**src/rtl/heartbeat_pkg.sv**
```systemverilog
`default_nettype none
// ============================================================================
// Module      : heartbeat_pkg
// Description : Shared level encodings, FSM state type, default timing
//               constants and a clamp helper for the heartbeat pulse generator.
// Revision    : 1.0 - initial release
// ============================================================================
package heartbeat_pkg;

    localparam logic [1:0] HB_CALM    = 2'd0;
    localparam logic [1:0] HB_NORMAL  = 2'd1;
    localparam logic [1:0] HB_EXCITED = 2'd2;
    localparam logic [1:0] HB_RACING  = 2'd3;

    typedef enum logic [1:0] {
        ST_IDLE     = 2'd0,
        ST_SYSTOLE  = 2'd1,
        ST_DIASTOLE = 2'd2
    } hb_state_t;

    localparam int c_DEF_LEVEL_W     = 2;
    localparam int c_DEF_PERIOD_W    = 16;
    localparam int c_DEF_BASE_PERIOD = 1000;
    localparam int c_DEF_STEP        = 150;
    localparam int c_DEF_SLEEP_EXTRA = 400;
    localparam int c_DEF_MIN_PERIOD  = 100;
    localparam int c_DEF_SLEW_STEP   = 25;
    localparam int c_DEF_PULSE_LEN   = 40;

    function automatic int clamp_period(input int p, input int lo, input int hi);
        if (p < lo)
            return lo;
        else if (p > hi)
            return hi;
        else
            return p;
    endfunction

endpackage
`default_nettype wire

```
**src/rtl/heartbeat_pulse_gen_if.sv**
```systemverilog
`default_nettype none
// ============================================================================
// Module      : heartbeat_pulse_gen_if
// Description : Control inputs and beat outputs of the heartbeat pulse generator.
// Revision    : 1.0 - initial release
// ============================================================================
interface heartbeat_pulse_gen_if
    import heartbeat_pkg::*;
#(
    parameter int LEVEL_W  = c_DEF_LEVEL_W,
    parameter int PERIOD_W = c_DEF_PERIOD_W
);
    logic                en;
    logic                tick;
    logic [LEVEL_W-1:0]  heartbeat_level;
    logic                sleeping;
    logic                beat;
    logic                beat_led;
    logic [PERIOD_W-1:0] period;
    logic [7:0]          beat_count;

    modport master (
        output en, tick, heartbeat_level, sleeping,
        input  beat, beat_led, period, beat_count
    );

    modport slave (
        input  en, tick, heartbeat_level, sleeping,
        output beat, beat_led, period, beat_count
    );
endinterface
`default_nettype wire

```
**src/rtl/heartbeat_period_slew.sv**
```systemverilog
`default_nettype none
// ============================================================================
// Module      : heartbeat_period_slew
// Description : Combinational target-period computation with clamping, and a
//               rate-limited step of the current period toward that target.
// Revision    : 1.0 - initial release
// ============================================================================
module heartbeat_period_slew
    import heartbeat_pkg::*;
#(
    parameter int LEVEL_W     = c_DEF_LEVEL_W,
    parameter int PERIOD_W    = c_DEF_PERIOD_W,
    parameter int BASE_PERIOD = c_DEF_BASE_PERIOD,
    parameter int STEP        = c_DEF_STEP,
    parameter int SLEEP_EXTRA = c_DEF_SLEEP_EXTRA,
    parameter int MIN_PERIOD  = c_DEF_MIN_PERIOD,
    parameter int SLEW_STEP   = c_DEF_SLEW_STEP
) (
    input  wire logic [LEVEL_W-1:0]  i_level,
    input  wire logic                i_sleeping,
    input  wire logic [PERIOD_W-1:0] i_period,
    output logic      [PERIOD_W-1:0] o_next_period
);
    // Two guard bits beyond the level product keep the sum sign-correct before clamping.
    localparam int c_TW = PERIOD_W + LEVEL_W + 2;
    localparam logic signed [c_TW-1:0] c_MIN  = c_TW'(MIN_PERIOD);
    localparam logic signed [c_TW-1:0] c_MAX  = c_TW'((2 ** PERIOD_W) - 1);
    localparam logic [PERIOD_W-1:0]    c_SLEW = PERIOD_W'(SLEW_STEP);

    logic signed [c_TW-1:0] w_raw;
    logic [PERIOD_W-1:0]    w_target;
    logic [PERIOD_W-1:0]    w_up;
    logic [PERIOD_W-1:0]    w_dn;

    always_comb begin
        w_raw = $signed(c_TW'(BASE_PERIOD))
              - $signed(c_TW'(i_level)) * $signed(c_TW'(STEP))
              + (i_sleeping ? $signed(c_TW'(SLEEP_EXTRA)) : $signed(c_TW'(0)));

        if (w_raw < c_MIN)
            w_target = PERIOD_W'(MIN_PERIOD);
        else if (w_raw > c_MAX)
            w_target = '1;
        else
            w_target = w_raw[PERIOD_W-1:0];

        w_up          = w_target - i_period;
        w_dn          = i_period - w_target;
        o_next_period = i_period;
        if (w_target > i_period)
            o_next_period = i_period + ((w_up > c_SLEW) ? c_SLEW : w_up);
        else if (w_target < i_period)
            o_next_period = i_period - ((w_dn > c_SLEW) ? c_SLEW : w_dn);
    end
endmodule
`default_nettype wire

```
**src/rtl/heartbeat_pulse_gen.sv**
```systemverilog
`default_nettype none
// ============================================================================
// Module      : heartbeat_pulse_gen
// Description : Tick-timed beat pulse train whose period slews toward a
//               level/sleep dependent target; holds FSM, tick and beat counters.
// Revision    : 1.0 - initial release
// ============================================================================
module heartbeat_pulse_gen
    import heartbeat_pkg::*;
#(
    parameter int LEVEL_W     = c_DEF_LEVEL_W,
    parameter int PERIOD_W    = c_DEF_PERIOD_W,
    parameter int BASE_PERIOD = c_DEF_BASE_PERIOD,
    parameter int STEP        = c_DEF_STEP,
    parameter int SLEEP_EXTRA = c_DEF_SLEEP_EXTRA,
    parameter int MIN_PERIOD  = c_DEF_MIN_PERIOD,
    parameter int SLEW_STEP   = c_DEF_SLEW_STEP,
    parameter int PULSE_LEN   = c_DEF_PULSE_LEN
) (
    input wire logic             clk,
    input wire logic             rst,
    heartbeat_pulse_gen_if.slave hb
);
    localparam logic [PERIOD_W-1:0] c_RESET_PERIOD =
        PERIOD_W'(clamp_period(BASE_PERIOD, MIN_PERIOD, (2 ** PERIOD_W) - 1));
    localparam logic [PERIOD_W-1:0] c_PULSE_LAST = PERIOD_W'(PULSE_LEN - 1);
    localparam logic [PERIOD_W-1:0] c_ONE        = PERIOD_W'(1);

    hb_state_t           r_state, w_state_nxt;
    logic [PERIOD_W-1:0] r_cnt, w_cnt_nxt;
    logic [PERIOD_W-1:0] r_period, w_period_nxt;
    logic [PERIOD_W-1:0] w_slewed;
    logic [7:0]          r_count, w_count_nxt;
    logic                r_beat, w_beat_nxt;
    logic                r_led;

    heartbeat_period_slew #(
        .LEVEL_W     (LEVEL_W),
        .PERIOD_W    (PERIOD_W),
        .BASE_PERIOD (BASE_PERIOD),
        .STEP        (STEP),
        .SLEEP_EXTRA (SLEEP_EXTRA),
        .MIN_PERIOD  (MIN_PERIOD),
        .SLEW_STEP   (SLEW_STEP)
    ) u_slew (
        .i_level       (hb.heartbeat_level),
        .i_sleeping    (hb.sleeping),
        .i_period      (r_period),
        .o_next_period (w_slewed)
    );

    always_comb begin
        w_state_nxt  = r_state;
        w_cnt_nxt    = r_cnt;
        w_period_nxt = r_period;
        w_count_nxt  = r_count;
        w_beat_nxt   = 1'b0;
        if (!hb.en) begin
            w_state_nxt = ST_IDLE;
            w_cnt_nxt   = '0;
        end else if (hb.tick) begin
            if (r_state == ST_IDLE || r_cnt == r_period - c_ONE) begin
                w_state_nxt = ST_SYSTOLE;
                w_cnt_nxt   = '0;
                w_beat_nxt  = 1'b1;
                w_count_nxt = r_count + 8'd1;
                // Leaving IDLE restarts at the retained period without slewing.
                if (r_state != ST_IDLE)
                    w_period_nxt = w_slewed;
            end else begin
                w_cnt_nxt = r_cnt + c_ONE;
                if (r_state == ST_SYSTOLE && r_cnt == c_PULSE_LAST)
                    w_state_nxt = ST_DIASTOLE;
            end
        end
    end

    always_ff @(posedge clk) begin
        if (rst) begin
            r_state  <= ST_IDLE;
            r_cnt    <= '0;
            r_period <= c_RESET_PERIOD;
            r_count  <= '0;
            r_beat   <= 1'b0;
            r_led    <= 1'b0;
        end else begin
            r_state  <= w_state_nxt;
            r_cnt    <= w_cnt_nxt;
            r_period <= w_period_nxt;
            r_count  <= w_count_nxt;
            r_beat   <= w_beat_nxt;
            r_led    <= (w_state_nxt == ST_SYSTOLE);
        end
    end

    assign hb.beat       = r_beat;
    assign hb.beat_led   = r_led;
    assign hb.period     = r_period;
    assign hb.beat_count = r_count;
endmodule
`default_nettype wire
```
**src/flat_wrapper.sv**
```systemverilog
// flat-port wrapper written by rule: the top's interface ports become plain ports
module heartbeat_pulse_gen_flat import heartbeat_pkg::*;
#(
    parameter int LEVEL_W     = c_DEF_LEVEL_W,
    parameter int PERIOD_W    = c_DEF_PERIOD_W,
    parameter int BASE_PERIOD = c_DEF_BASE_PERIOD,
    parameter int STEP        = c_DEF_STEP,
    parameter int SLEEP_EXTRA = c_DEF_SLEEP_EXTRA,
    parameter int MIN_PERIOD  = c_DEF_MIN_PERIOD,
    parameter int SLEW_STEP   = c_DEF_SLEW_STEP,
    parameter int PULSE_LEN   = c_DEF_PULSE_LEN
)
  (clk, rst, hb_en, hb_tick, hb_heartbeat_level, hb_sleeping, hb_beat, hb_beat_led, hb_period, hb_beat_count);
  heartbeat_pulse_gen_if #(.LEVEL_W(LEVEL_W), .PERIOD_W(PERIOD_W)) hb_i ();
  input wire logic clk;
  input wire logic rst;
  input wire logic [$bits(hb_i.en)-1:0] hb_en;
  input wire logic [$bits(hb_i.tick)-1:0] hb_tick;
  input wire logic [$bits(hb_i.heartbeat_level)-1:0] hb_heartbeat_level;
  input wire logic [$bits(hb_i.sleeping)-1:0] hb_sleeping;
  output wire logic [$bits(hb_i.beat)-1:0] hb_beat;
  output wire logic [$bits(hb_i.beat_led)-1:0] hb_beat_led;
  output wire logic [$bits(hb_i.period)-1:0] hb_period;
  output wire logic [$bits(hb_i.beat_count)-1:0] hb_beat_count;
  assign hb_i.en = hb_en;
  assign hb_i.tick = hb_tick;
  assign hb_i.heartbeat_level = hb_heartbeat_level;
  assign hb_i.sleeping = hb_sleeping;
  assign hb_beat = hb_i.beat;
  assign hb_beat_led = hb_i.beat_led;
  assign hb_period = hb_i.period;
  assign hb_beat_count = hb_i.beat_count;
  heartbeat_pulse_gen #(.LEVEL_W(LEVEL_W), .PERIOD_W(PERIOD_W), .BASE_PERIOD(BASE_PERIOD), .STEP(STEP), .SLEEP_EXTRA(SLEEP_EXTRA), .MIN_PERIOD(MIN_PERIOD), .SLEW_STEP(SLEW_STEP), .PULSE_LEN(PULSE_LEN)) u_core (.clk(clk), .rst(rst), .hb(hb_i));
endmodule
```
**config.mk**
```make
export PLATFORM = asap7
export DESIGN_NAME = heartbeat_pulse_gen_flat
export DESIGN_NICKNAME = d
export VERILOG_FILES = /design/src/rtl/heartbeat_pkg.sv /design/src/rtl/heartbeat_pulse_gen_if.sv /design/src/rtl/heartbeat_period_slew.sv /design/src/rtl/heartbeat_pulse_gen.sv /design/src/flat_wrapper.sv
export SDC_FILE = /design/constraint.sdc
export NUM_CORES = 1
export LEC_CHECK = 0
export ABC_AREA = 1
export BUFFER_PORTS_ARGS = -buffer_cell BUFx2_ASAP7_75t_R
export CAP_MARGIN = 30
export CORE_MARGIN = 1
export CORE_UTILIZATION = 30
export CORNER = BC
export DETAILED_ROUTE_END_ITERATION = 12
export PLACE_DENSITY = 0.44
export SLEW_MARGIN = 20
export SYNTH_ARGS = -nofsm -noshare
export SYNTH_HDL_FRONTEND = slang
export SYNTH_HIERARCHICAL = 1
export SYNTH_MINIMUM_KEEP_SIZE = 0
export SYNTH_SLANG_ARGS = --single-unit
```
**constraint.sdc**
```tcl
# times in ps, capacitances in fF
create_clock -name clk -period 1200 [get_ports clk]
set_input_delay 240 -clock clk [delete_from_list [all_inputs] [get_ports clk]]
set_output_delay 240 -clock clk [all_outputs]
set_load 0.5 [all_outputs]
```
==> out/qor.yml, run 1 <==
holdBufCountCts: 0
tightest_slew_ps: 131
place.port_buffers: 32
ys_dominant_reg_cell: "DFFHQNx1"
die-area_um2: 439
syn_to_final_growth_pct: 4.06
relSlewSlack: 0.592
endpoint_kind: "flop"
post-dp-hpwl_mm: 2.12
wl_per_cell_um: 2.24
synth_top_area_frac: 0.119
clockRootBuffer: "BUFx4"
final.setup.tns_ps: 0
cts_sinks: 44
clkTransAtPathRegs_ps: 19
start_kind: "primary input"
gp_congestion: 0.548
fin_skew_ps: 2.65
period_minus_slack_ps: 732
synth_nets: 955
worstRegToRegCells: 23
grt_pass1_wl_mm: 3.74
synth.largest_area_cell: "DFFHQNx1"
nets: 966
crit_family: "simple AND/OR/NAND/NOR gates"
syn_inst: 942
htreeDepth: 2
cts_setup_buffers: 0
synth_seq_area_share: 0.119
worstHoldPathType: "flop to flop"
slew_violations: 0
cp_max_fo: 15
ctsLongestPathBuffers: 2
synthArstFlopShare: 0
core_area_um2: 352
grt_pass1_vias: 6697
grt_setup_unrepaired: "false"
vias_per_cell: 6.58
start_util: 0.306
synth-seq-cells: 44
worstPathCellList: "BUFx2, INVx3, NOR2x1, FAx1, OAI21x1, NAND2x1, NOR2x2, OAI21x1, AOI21x1, OAI21x1, NAND2x2, NAND3x1, NOR2x1, AND3x1, FAx1, INVx1, NAND3x1, AOI21x1, AOI21x1, FAx1, AO22x1, XOR2x2, AOI21x1, NAND2x1"
die_x_um: 20.9
max_stage_delay_ps: 42
design_area_um2: 112
cp.required_ps: 1234
boundaryPins: 33
syn_area_per_cell_um2: 0.114
finalSetupViolations: 0
placementRows: 69
p_leak_nw: 72.2
drt.antenna.violating_nets: 0
path_buf_inv: 3
cts_tree: "done"
drt_first_pass_iters: 4
die_h_um: 20.9
regArea_um2: 12.8
path_depth: 24
clock_latency_ps: 43
num_antenna_cells: 0
fillers: 1718
multi_input_comb_area_um2: 84.4
yosys_warnings: 34
outcome: "finished, final reports clean"
hold_path_depth: 3
drt-initial-drc-count: 39
powerDensity_nw_per_um2: 1590
grt_overflow: 0
path_common_cell: "AOI21x1"
drc: 0
r2r_setup_slack_ps: 614
track_usage: 0.0685
vias: 7183
maxCapViolCount: 0
routed_wl_mm: 2.45
ctsResizeCount: 0
hold_violations: 0
grt_start_max_net_pins: 17
ir_drop_uv: 581
path_class: "primary input to flop"
drive_above_1_share: 0.245
crit_slowest_cell: "FAx1"
cts_buffers: 5
fmax_mhz: 1370
place_area_um2: 111
synth_cell_type_count: 47
syn-cell-area_um2: 108
cp.arrival_ps: 765
synth.area.top_cells: "DFFHQNx1 12%, OAI21x1 10%, NAND2x1 9.3%"
post-route-period-util: 0.610
## per-layer routing
layer,part of all wire,vias to the layer above,GRT usage,routed length (um)
M1,-,2983,-,-
M3,0.53,149,0.154,1310
M6,0,0,0,0
M2,0.43,4023,0.159,1050
M4,0.020,28,0.00465,50
M5,0.015,0,0.0104,37
M7,0,-,0,0
## worst register-to-register path, stage by stage (launching register included)
cell	delay, ps
DFFHQNx1	50
INVx1	40
NOR2x1	35
FAx1	43
OAI21x1	21
NAND2x1	17
NOR2x2	16
OAI21x1	26
AOI21x1	12
OAI21x1	41
NAND2x2	17
NAND3x1	21
NOR2x1	24
AND3x1	19
FAx1	35
INVx1	28
NAND3x1	20
AOI21x1	9
AOI21x1	21
FAx1	17
AO22x1	24
XOR2x2	25
AOI21x1	9
NAND2x1	10
## cell families (layout without fill, tap and decap cells)
group                    count (synthesis)  in the layout  share of synthesized area
AO/OA/AOI/OAI                          219            219                      0.232
XOR/XNOR                                68             68                      0.102
adder cells (fa/ha/maj)                  8              8                     0.0138
buffers and inverters                  186            198                     0.0973
flip-flops                              44             44                      0.119
AND/OR/NAND/NOR                        417            417                      0.436
## power breakdown
part           internal, mW  switching (mW)
logic                0.0264          0.0536
registers            0.0553        0.000383
clock network        0.0232          0.0191
## synth_stat cells (all sizes together) (2+ instances only)
library cell / count
OR2: 2
NAND2: 137
NAND3: 60
OR4: 2
OAI22: 2
NOR2: 150
AO22: 2
AND5: 2
AND3: 12
AOI21: 81
XOR2: 59
OAI21: 93
AND4: 4
OR5: 2
INV: 157
XNOR2: 9
FA: 6
AOI211: 2
OA21: 9
AO21: 26
DFFHQN: 44
MAJ: 2
NOR3: 16
AND2: 29
BUF: 29
## stage by stage
step	hold WS [ps]	std cells	setup WS, ps	util	power, mW
2_1_floorplan	46.1	942	488	-	0.130
3_3_place_gp	48.6	1083	422	0.315	0.138
3_5_place_dp	49.5	1084	419	0.315	0.138
4_1_cts	49.7	1092	469	0.318	0.180
5_1_grt	52.7	1092	449	0.318	0.184
6_report	48.7	1092	468	0.318	0.178
## worst paths after layout
kind                                         startpoint                       to
worst max-delay path              hb_heartbeat_level[0]      u_core/hb.period[5]
worst min-delay path            u_core/hb.beat_count[7]  u_core/hb.beat_count[7]
worst max register to register      u_core/hb.period[1]      u_core/hb.period[5]
worst min register to register  u_core/hb.beat_count[7]  u_core/hb.beat_count[7]
## flip-flops by register name (all words and copies together) (netlist names)
signal,count
u_core/hb.period,16
u_core/r_state,2
u_core/hb.beat_led,1
u_core/hb.beat_count,8
u_core/hb.beat,1
u_core/r_cnt,16
## cells in the final DEF (no fill, tap or decap), types with 26 or more instances in the layout
cell type / n
NOR2x2: 38
NAND2x1: 115
NAND3x1: 55
AND2x2: 26
OAI21x1: 93
XOR2x2: 55
DFFHQNx1: 44
INVx1: 140
BUFx2: 32
NOR2x1: 112
AOI21x1: 81
## layout make-up
cell class | instances | area share
multi-input combinational | 712 | 0.753
sequential | 44 | 0.114
inverter | 157 | 0.0648
tap | 138 | 0.0359
timing repair buffer | 33 | 0.0221
clock buffer | 8 | 0.00976
Power figures use the tool's default switching activity.
==> run 2: changes to the inputs <==
==> constraint.sdc (replaced) <==
# times in ps, capacitances in fF
create_clock -name clk -period 760 [get_ports clk]
set_input_delay 152 -clock clk [delete_from_list [all_inputs] [get_ports clk]]
set_output_delay 152 -clock clk [all_outputs]
set_load 0.5 [all_outputs]
==> run 2 against run 1 <==
Against the previous run:
- sequential power rose by 58%
- sequential cell count is the same
- combinational power up 59%
- first-iteration DRC count rose by 82%
- clock-buffer cell count unchanged
- clock power increased by 59%
- final area up 0.16%
- clock skew increased by 0.068 ps
- non-clock buffer count increased by 2
==> out/qor.yml, run 2 (synthesized netlist as in run 1, its figures left out) <==
num_antenna_cells: 0
ctsLongestPathBuffers: 2
place.port_buffers: 32
total_power_mw: 0.282
cts_tree: "done"
power.switching_mw: 0.116
hold_slack_ps: 48.4
grt_start_max_net_pins: 17
gp_congestion: 0.547
place_area_um2: 111
worstHoldPathType: "flop to flop"
die_h_um: 20.9
fin_skew_ps: 2.72
fmax_mhz: 1570
drc: 0
grt_pass1_vias: 6726
wl_per_cell_um: 2.24
design_area_um2: 112
final_cells: 1094
hold_violations: 0
holdBufCountCts: 0
slew_violations: 0
drt-initial-drc-count: 71
track_usage: 0.0692
final.setup.tns_ps: 0
cts_buffers: 5
clkTransAtPathRegs_ps: 19
nets: 968
post-dp-hpwl_mm: 2.12
cp_max_fo: 15
dp_cells: 1086
p_leak_nw: 72.3
cts_sinks: 44
die_x_um: 20.9
ctsResizeCount: 0
vias: 7270
multi_input_comb_area_um2: 84.4
regArea_um2: 12.8
drt.antenna.violating_nets: 0
syn_to_final_growth_pct: 4.22
outcome: "finished, final reports clean"
grt_overflow: 0
finalSetupViolations: 0
fin_ws_ps: 123
utilization: 0.319
clockRootBuffer: "BUFx4"
clkPwrFrac: 0.239
layout_common_cells: "140 x INVx1, 115 x NAND2x1, 112 x NOR2x1"
period_minus_slack_ps: 637
internal_power_mw: 0.166
combPwrFrac: 0.449
grt_setup_unrepaired: "false"
start_kind: "primary input"
fillers: 1756
core_area_um2: 352
ir_drop_uv: 1500
routed_wl_mm: 2.45
path_class: "primary input to flop"
die-area_um2: 439
cp.arrival_ps: 671
powerDensity_nw_per_um2: 2510
endpoint_kind: "flop"
clock_latency_ps: 44
post-route-period-util: 0.839
vias_per_cell: 6.65
relSlewSlack: 0.579
p_sw_frac: 0.411
post-place-ws_ps: 73.7
tightest_slew_ps: 135
maxCapViolCount: 0
drt_first_pass_iters: 3
drive_above_1_share: 0.247
cts_setup_buffers: 0
htreeDepth: 2
grt_pass1_wl_mm: 3.79
final_common_cell: "INVx1"
start_util: 0.306
p_seq_frac: 0.312
cp.required_ps: 794
boundaryPins: 33
placementRows: 69
==> run 2: cell types whose count changed in the layout (fill, tap and decap cells not counted) <==
cell | previous run | this run
BUFx3 | 0 | 2
==> run 2: power by group through the flow <==
| stage | logic (mW) | clock network, mW | registers [mW] |
|---|---|---|---|
| after floorplan | 0.114 | 0 | 0.0915 |
| after global placement | 0.128 | 0 | 0.0916 |
| after detailed placement | 0.127 | 0 | 0.0916 |
| after CTS | 0.128 | 0.0689 | 0.0880 |
| after global routing | 0.133 | 0.0709 | 0.0880 |
| final | 0.127 | 0.0673 | 0.0880 |
==> run 2: final cells by class <==
| class | instances | area share |
|---|---|---|
| timing repair buffer | 35 | 0.0236 |
| multi-input combinational | 712 | 0.752 |
| inverter | 157 | 0.0647 |
| sequential | 44 | 0.114 |
| tap | 138 | 0.0359 |
| clock buffer | 8 | 0.00974 |
==> run 2: critical path: stages <==
cell,delay [ps]
BUFx2,31
INVx3,19
NOR2x1,20
FAx1,45
OAI21x1,22
NAND2x1,17
NOR2x2,16
OAI21x1,24
AOI21x1,16
NOR2x1,11
XOR2x2,26
NOR2x1,11
NAND2x1,13
NOR2x1,18
AND3x1,19
FAx1,38
INVx1,29
NAND3x1,20
AOI21x1,9
AOI21x1,21
FAx1,16
AO22x1,23
XOR2x2,25
AOI21x1,9
NAND2x1,10
==> run 2: layer usage <==
metal / vias to the layer above / global-route usage / part of all wire / wire (um)
M7: - / 0 / 0 / 0
M4: 27 / 0.00554 / 0.024 / 60
M1: 2986 / - / - / -
M3: 157 / 0.153 / 0.53 / 1300
M6: 0 / 0 / 0 / 0
M5: 0 / 0.00996 / 0.014 / 35
M2: 4100 / 0.163 / 0.43 / 1060
==> run 2: final timing paths <==
kind / start / to / slack, ps / depth (start not counted)
setup / recovery: hb_heartbeat_level[0] / u_core/hb.period[5] / 123 / 25
hold / removal: u_core/hb.beat_count[7] / u_core/hb.beat_count[7] / 48 / 3
setup reg to reg: u_core/hb.period[1] / u_core/hb.period[5] / 184 / 24
hold reg to reg: u_core/hb.beat_count[7] / u_core/hb.beat_count[7] / 48 / 3
==> run 3: changes to the inputs <==
--- a/config.mk
+++ b/config.mk
@@ -12,7 +12,7 @@
 export CORE_UTILIZATION = 30
 export CORNER = BC
 export DETAILED_ROUTE_END_ITERATION = 12
-export PLACE_DENSITY = 0.44
+export PLACE_DENSITY = 0.45
 export SLEW_MARGIN = 20
 export SYNTH_ARGS = -nofsm -noshare
 export SYNTH_HDL_FRONTEND = slang
==> constraint.sdc (replaced) <==
# times in ps, capacitances in fF
create_clock -name clk -period 560 [get_ports clk]
set_input_delay 112 -clock clk [delete_from_list [all_inputs] [get_ports clk]]
set_output_delay 112 -clock clk [all_outputs]
set_load 0.5 [all_outputs]
==> run 3 against run 2 <==
Against the previous run:
- wire length up 5.9%
- clock skew about the same
- sequential power up 35%
- register-to-register slack worse by 120 ps
- utilization up 3.3 points
- die area unchanged
- worst setup slack worse by 77 ps
- via count up 6.7%
- first-iteration DRC count down 18%
- final area up 10%
- hold slack worse by 0.30 ps
==> out/qor.yml, run 3 (synthesized netlist as in run 1, its figures left out) <==
cts_sinks: 44
worstPathCellList: "BUFx2, XOR2x2, NAND2x2, NAND3x2, NAND2x2, XOR2x2, AND3x4, INVx1, NAND2x1, AO21x1, OR5x1, NOR2x1, AND5x1, NAND2x1, FAx1, NOR3x1, AOI21x1, NAND3x1, OR2x2, AOI21x1, OAI21x1, NOR2x2"
slew_violations: 0
core_area_um2: 352
grt_pass1_wl_mm: 3.99
drt_first_pass_iters: 4
period_minus_slack_ps: 514
relSlewSlack: 0.588
path_buf_inv: 2
finalSetupViolations: 0
grt_start_max_net_pins: 17
boundaryPins: 33
drt-initial-drc-count: 58
ctsResizeCount: 0
track_usage: 0.0733
design_area_um2: 124
final_common_cell: "INVx1"
layout_common_cells: "140 x INVx1, 123 x BUFx3, 115 x NAND2x1"
p_leak_nw: 84.5
die_h_um: 20.9
htreeDepth: 2
ctsLongestPathBuffers: 2
endpoint_kind: "flop"
place.port_buffers: 32
crit_slowest_cell: "XOR2x2"
die-area_um2: 439
grt_overflow: 0
gp_congestion: 0.590
post-place-ws_ps: -2.82
cts_tree: "done"
num_antenna_cells: 0
clockRootBuffer: "BUFx4"
ir_drop_uv: 2100
hold_slack_ps: 48.1
routed_wl_mm: 2.60
start_kind: "primary input"
wl_per_cell_um: 2.13
drt.antenna.violating_nets: 0
hold_violations: 0
tightest_slew_ps: 132
post-route-period-util: 0.918
fin_ws_ps: 46.0
nets: 1095
cts_buffers: 5
place_area_um2: 123
worstHoldPathType: "flop to flop"
drive_above_1_share: 0.336
crit_family: "simple AND/OR/NAND/NOR gates"
start_util: 0.306
vias_per_cell: 6.35
final.setup.tns_ps: 0
path_class: "primary input to flop"
powerDensity_nw_per_um2: 3390
placementRows: 69
clock_latency_ps: 45
fin_skew_ps: 2.77
cts_setup_buffers: 0
vias: 7754
cp_max_fo: 7
clkTransAtPathRegs_ps: 21
syn_to_final_growth_pct: 15.0
utilization: 0.352
die_x_um: 20.9
cp.arrival_ps: 550
post-dp-hpwl_mm: 2.31
grt_pass1_vias: 7315
maxCapViolCount: 0
max_stage_delay_ps: 40
holdBufCountCts: 0
outcome: "finished, final reports clean"
fmax_mhz: 1950
cp.required_ps: 596
drc: 0
grt_setup_unrepaired: "false"
==> run 3: cell types whose count changed in the layout (fill, tap and decap cells not counted) <==
| cell | before | now |
|---|---|---|
| INVx6 | 0 | 1 |
| BUFx6f | 1 | 6 |
| BUFx4f | 1 | 0 |
| NOR2x1 | 112 | 111 |
| BUFx3 | 2 | 123 |
| INVx5 | 2 | 3 |
| BUFx10 | 0 | 1 |
| NOR2x2 | 38 | 39 |
| BUFx12 | 2 | 0 |
| BUFx24 | 0 | 1 |
==> run 3: worst paths after layout <==
kind | end | cells after the start | start | slack [ps]
worst max-delay path | u_core/hb.period[13] | 22 | hb_heartbeat_level[0] | 46
worst min-delay path | u_core/hb.beat_count[7] | 3 | u_core/hb.beat_count[7] | 48
worst max register to register | u_core/hb.period[13] | 21 | u_core/hb.period[4] | 67
worst min register to register | u_core/hb.beat_count[7] | 3 | u_core/hb.beat_count[7] | 48
==> run 3: final cells by class <==
class / instances / area [um^2]
multi-input cells: 712 / 84.4
inverters: 157 / 7.29
flip-flops and latches: 44 / 12.8
fillers: 1779 / 228
well taps: 138 / 4.02
repair buffers: 162 / 14.2
clock inverters: 2 / 0.190
clock buffers: 6 / 0.948
==> run 3: stage by stage <==
step / power [mW] / std cells
after floorplan: 0.280 / 942
after global placement: 0.332 / 1212
after detailed placement: 0.332 / 1213
after CTS: 0.424 / 1221
after global routing: 0.435 / 1221
final: 0.421 / 1221
==> run 3: tightest hold or removal path, stage by stage, from the launching register on <==
cell and delay (ps):
DFFHQNx1 37, INVx1 11, OAI21x1 7, AOI21x1 7
==> run 3: power by group <==
group / total (mW) / switching, mW / internal (mW)
clock: 0.0943 / 0.0464 / 0.0479
combinational: 0.207 / 0.122 / 0.0848
sequential: 0.119 / 0.000845 / 0.118
==> run 3: per-layer routing <==
metal	GRT usage	wire length, um
M2	0.161	1050
M3	0.172	1450
M4	0.00661	64
M5	0.00903	29
M6	0	0
M7	0	0
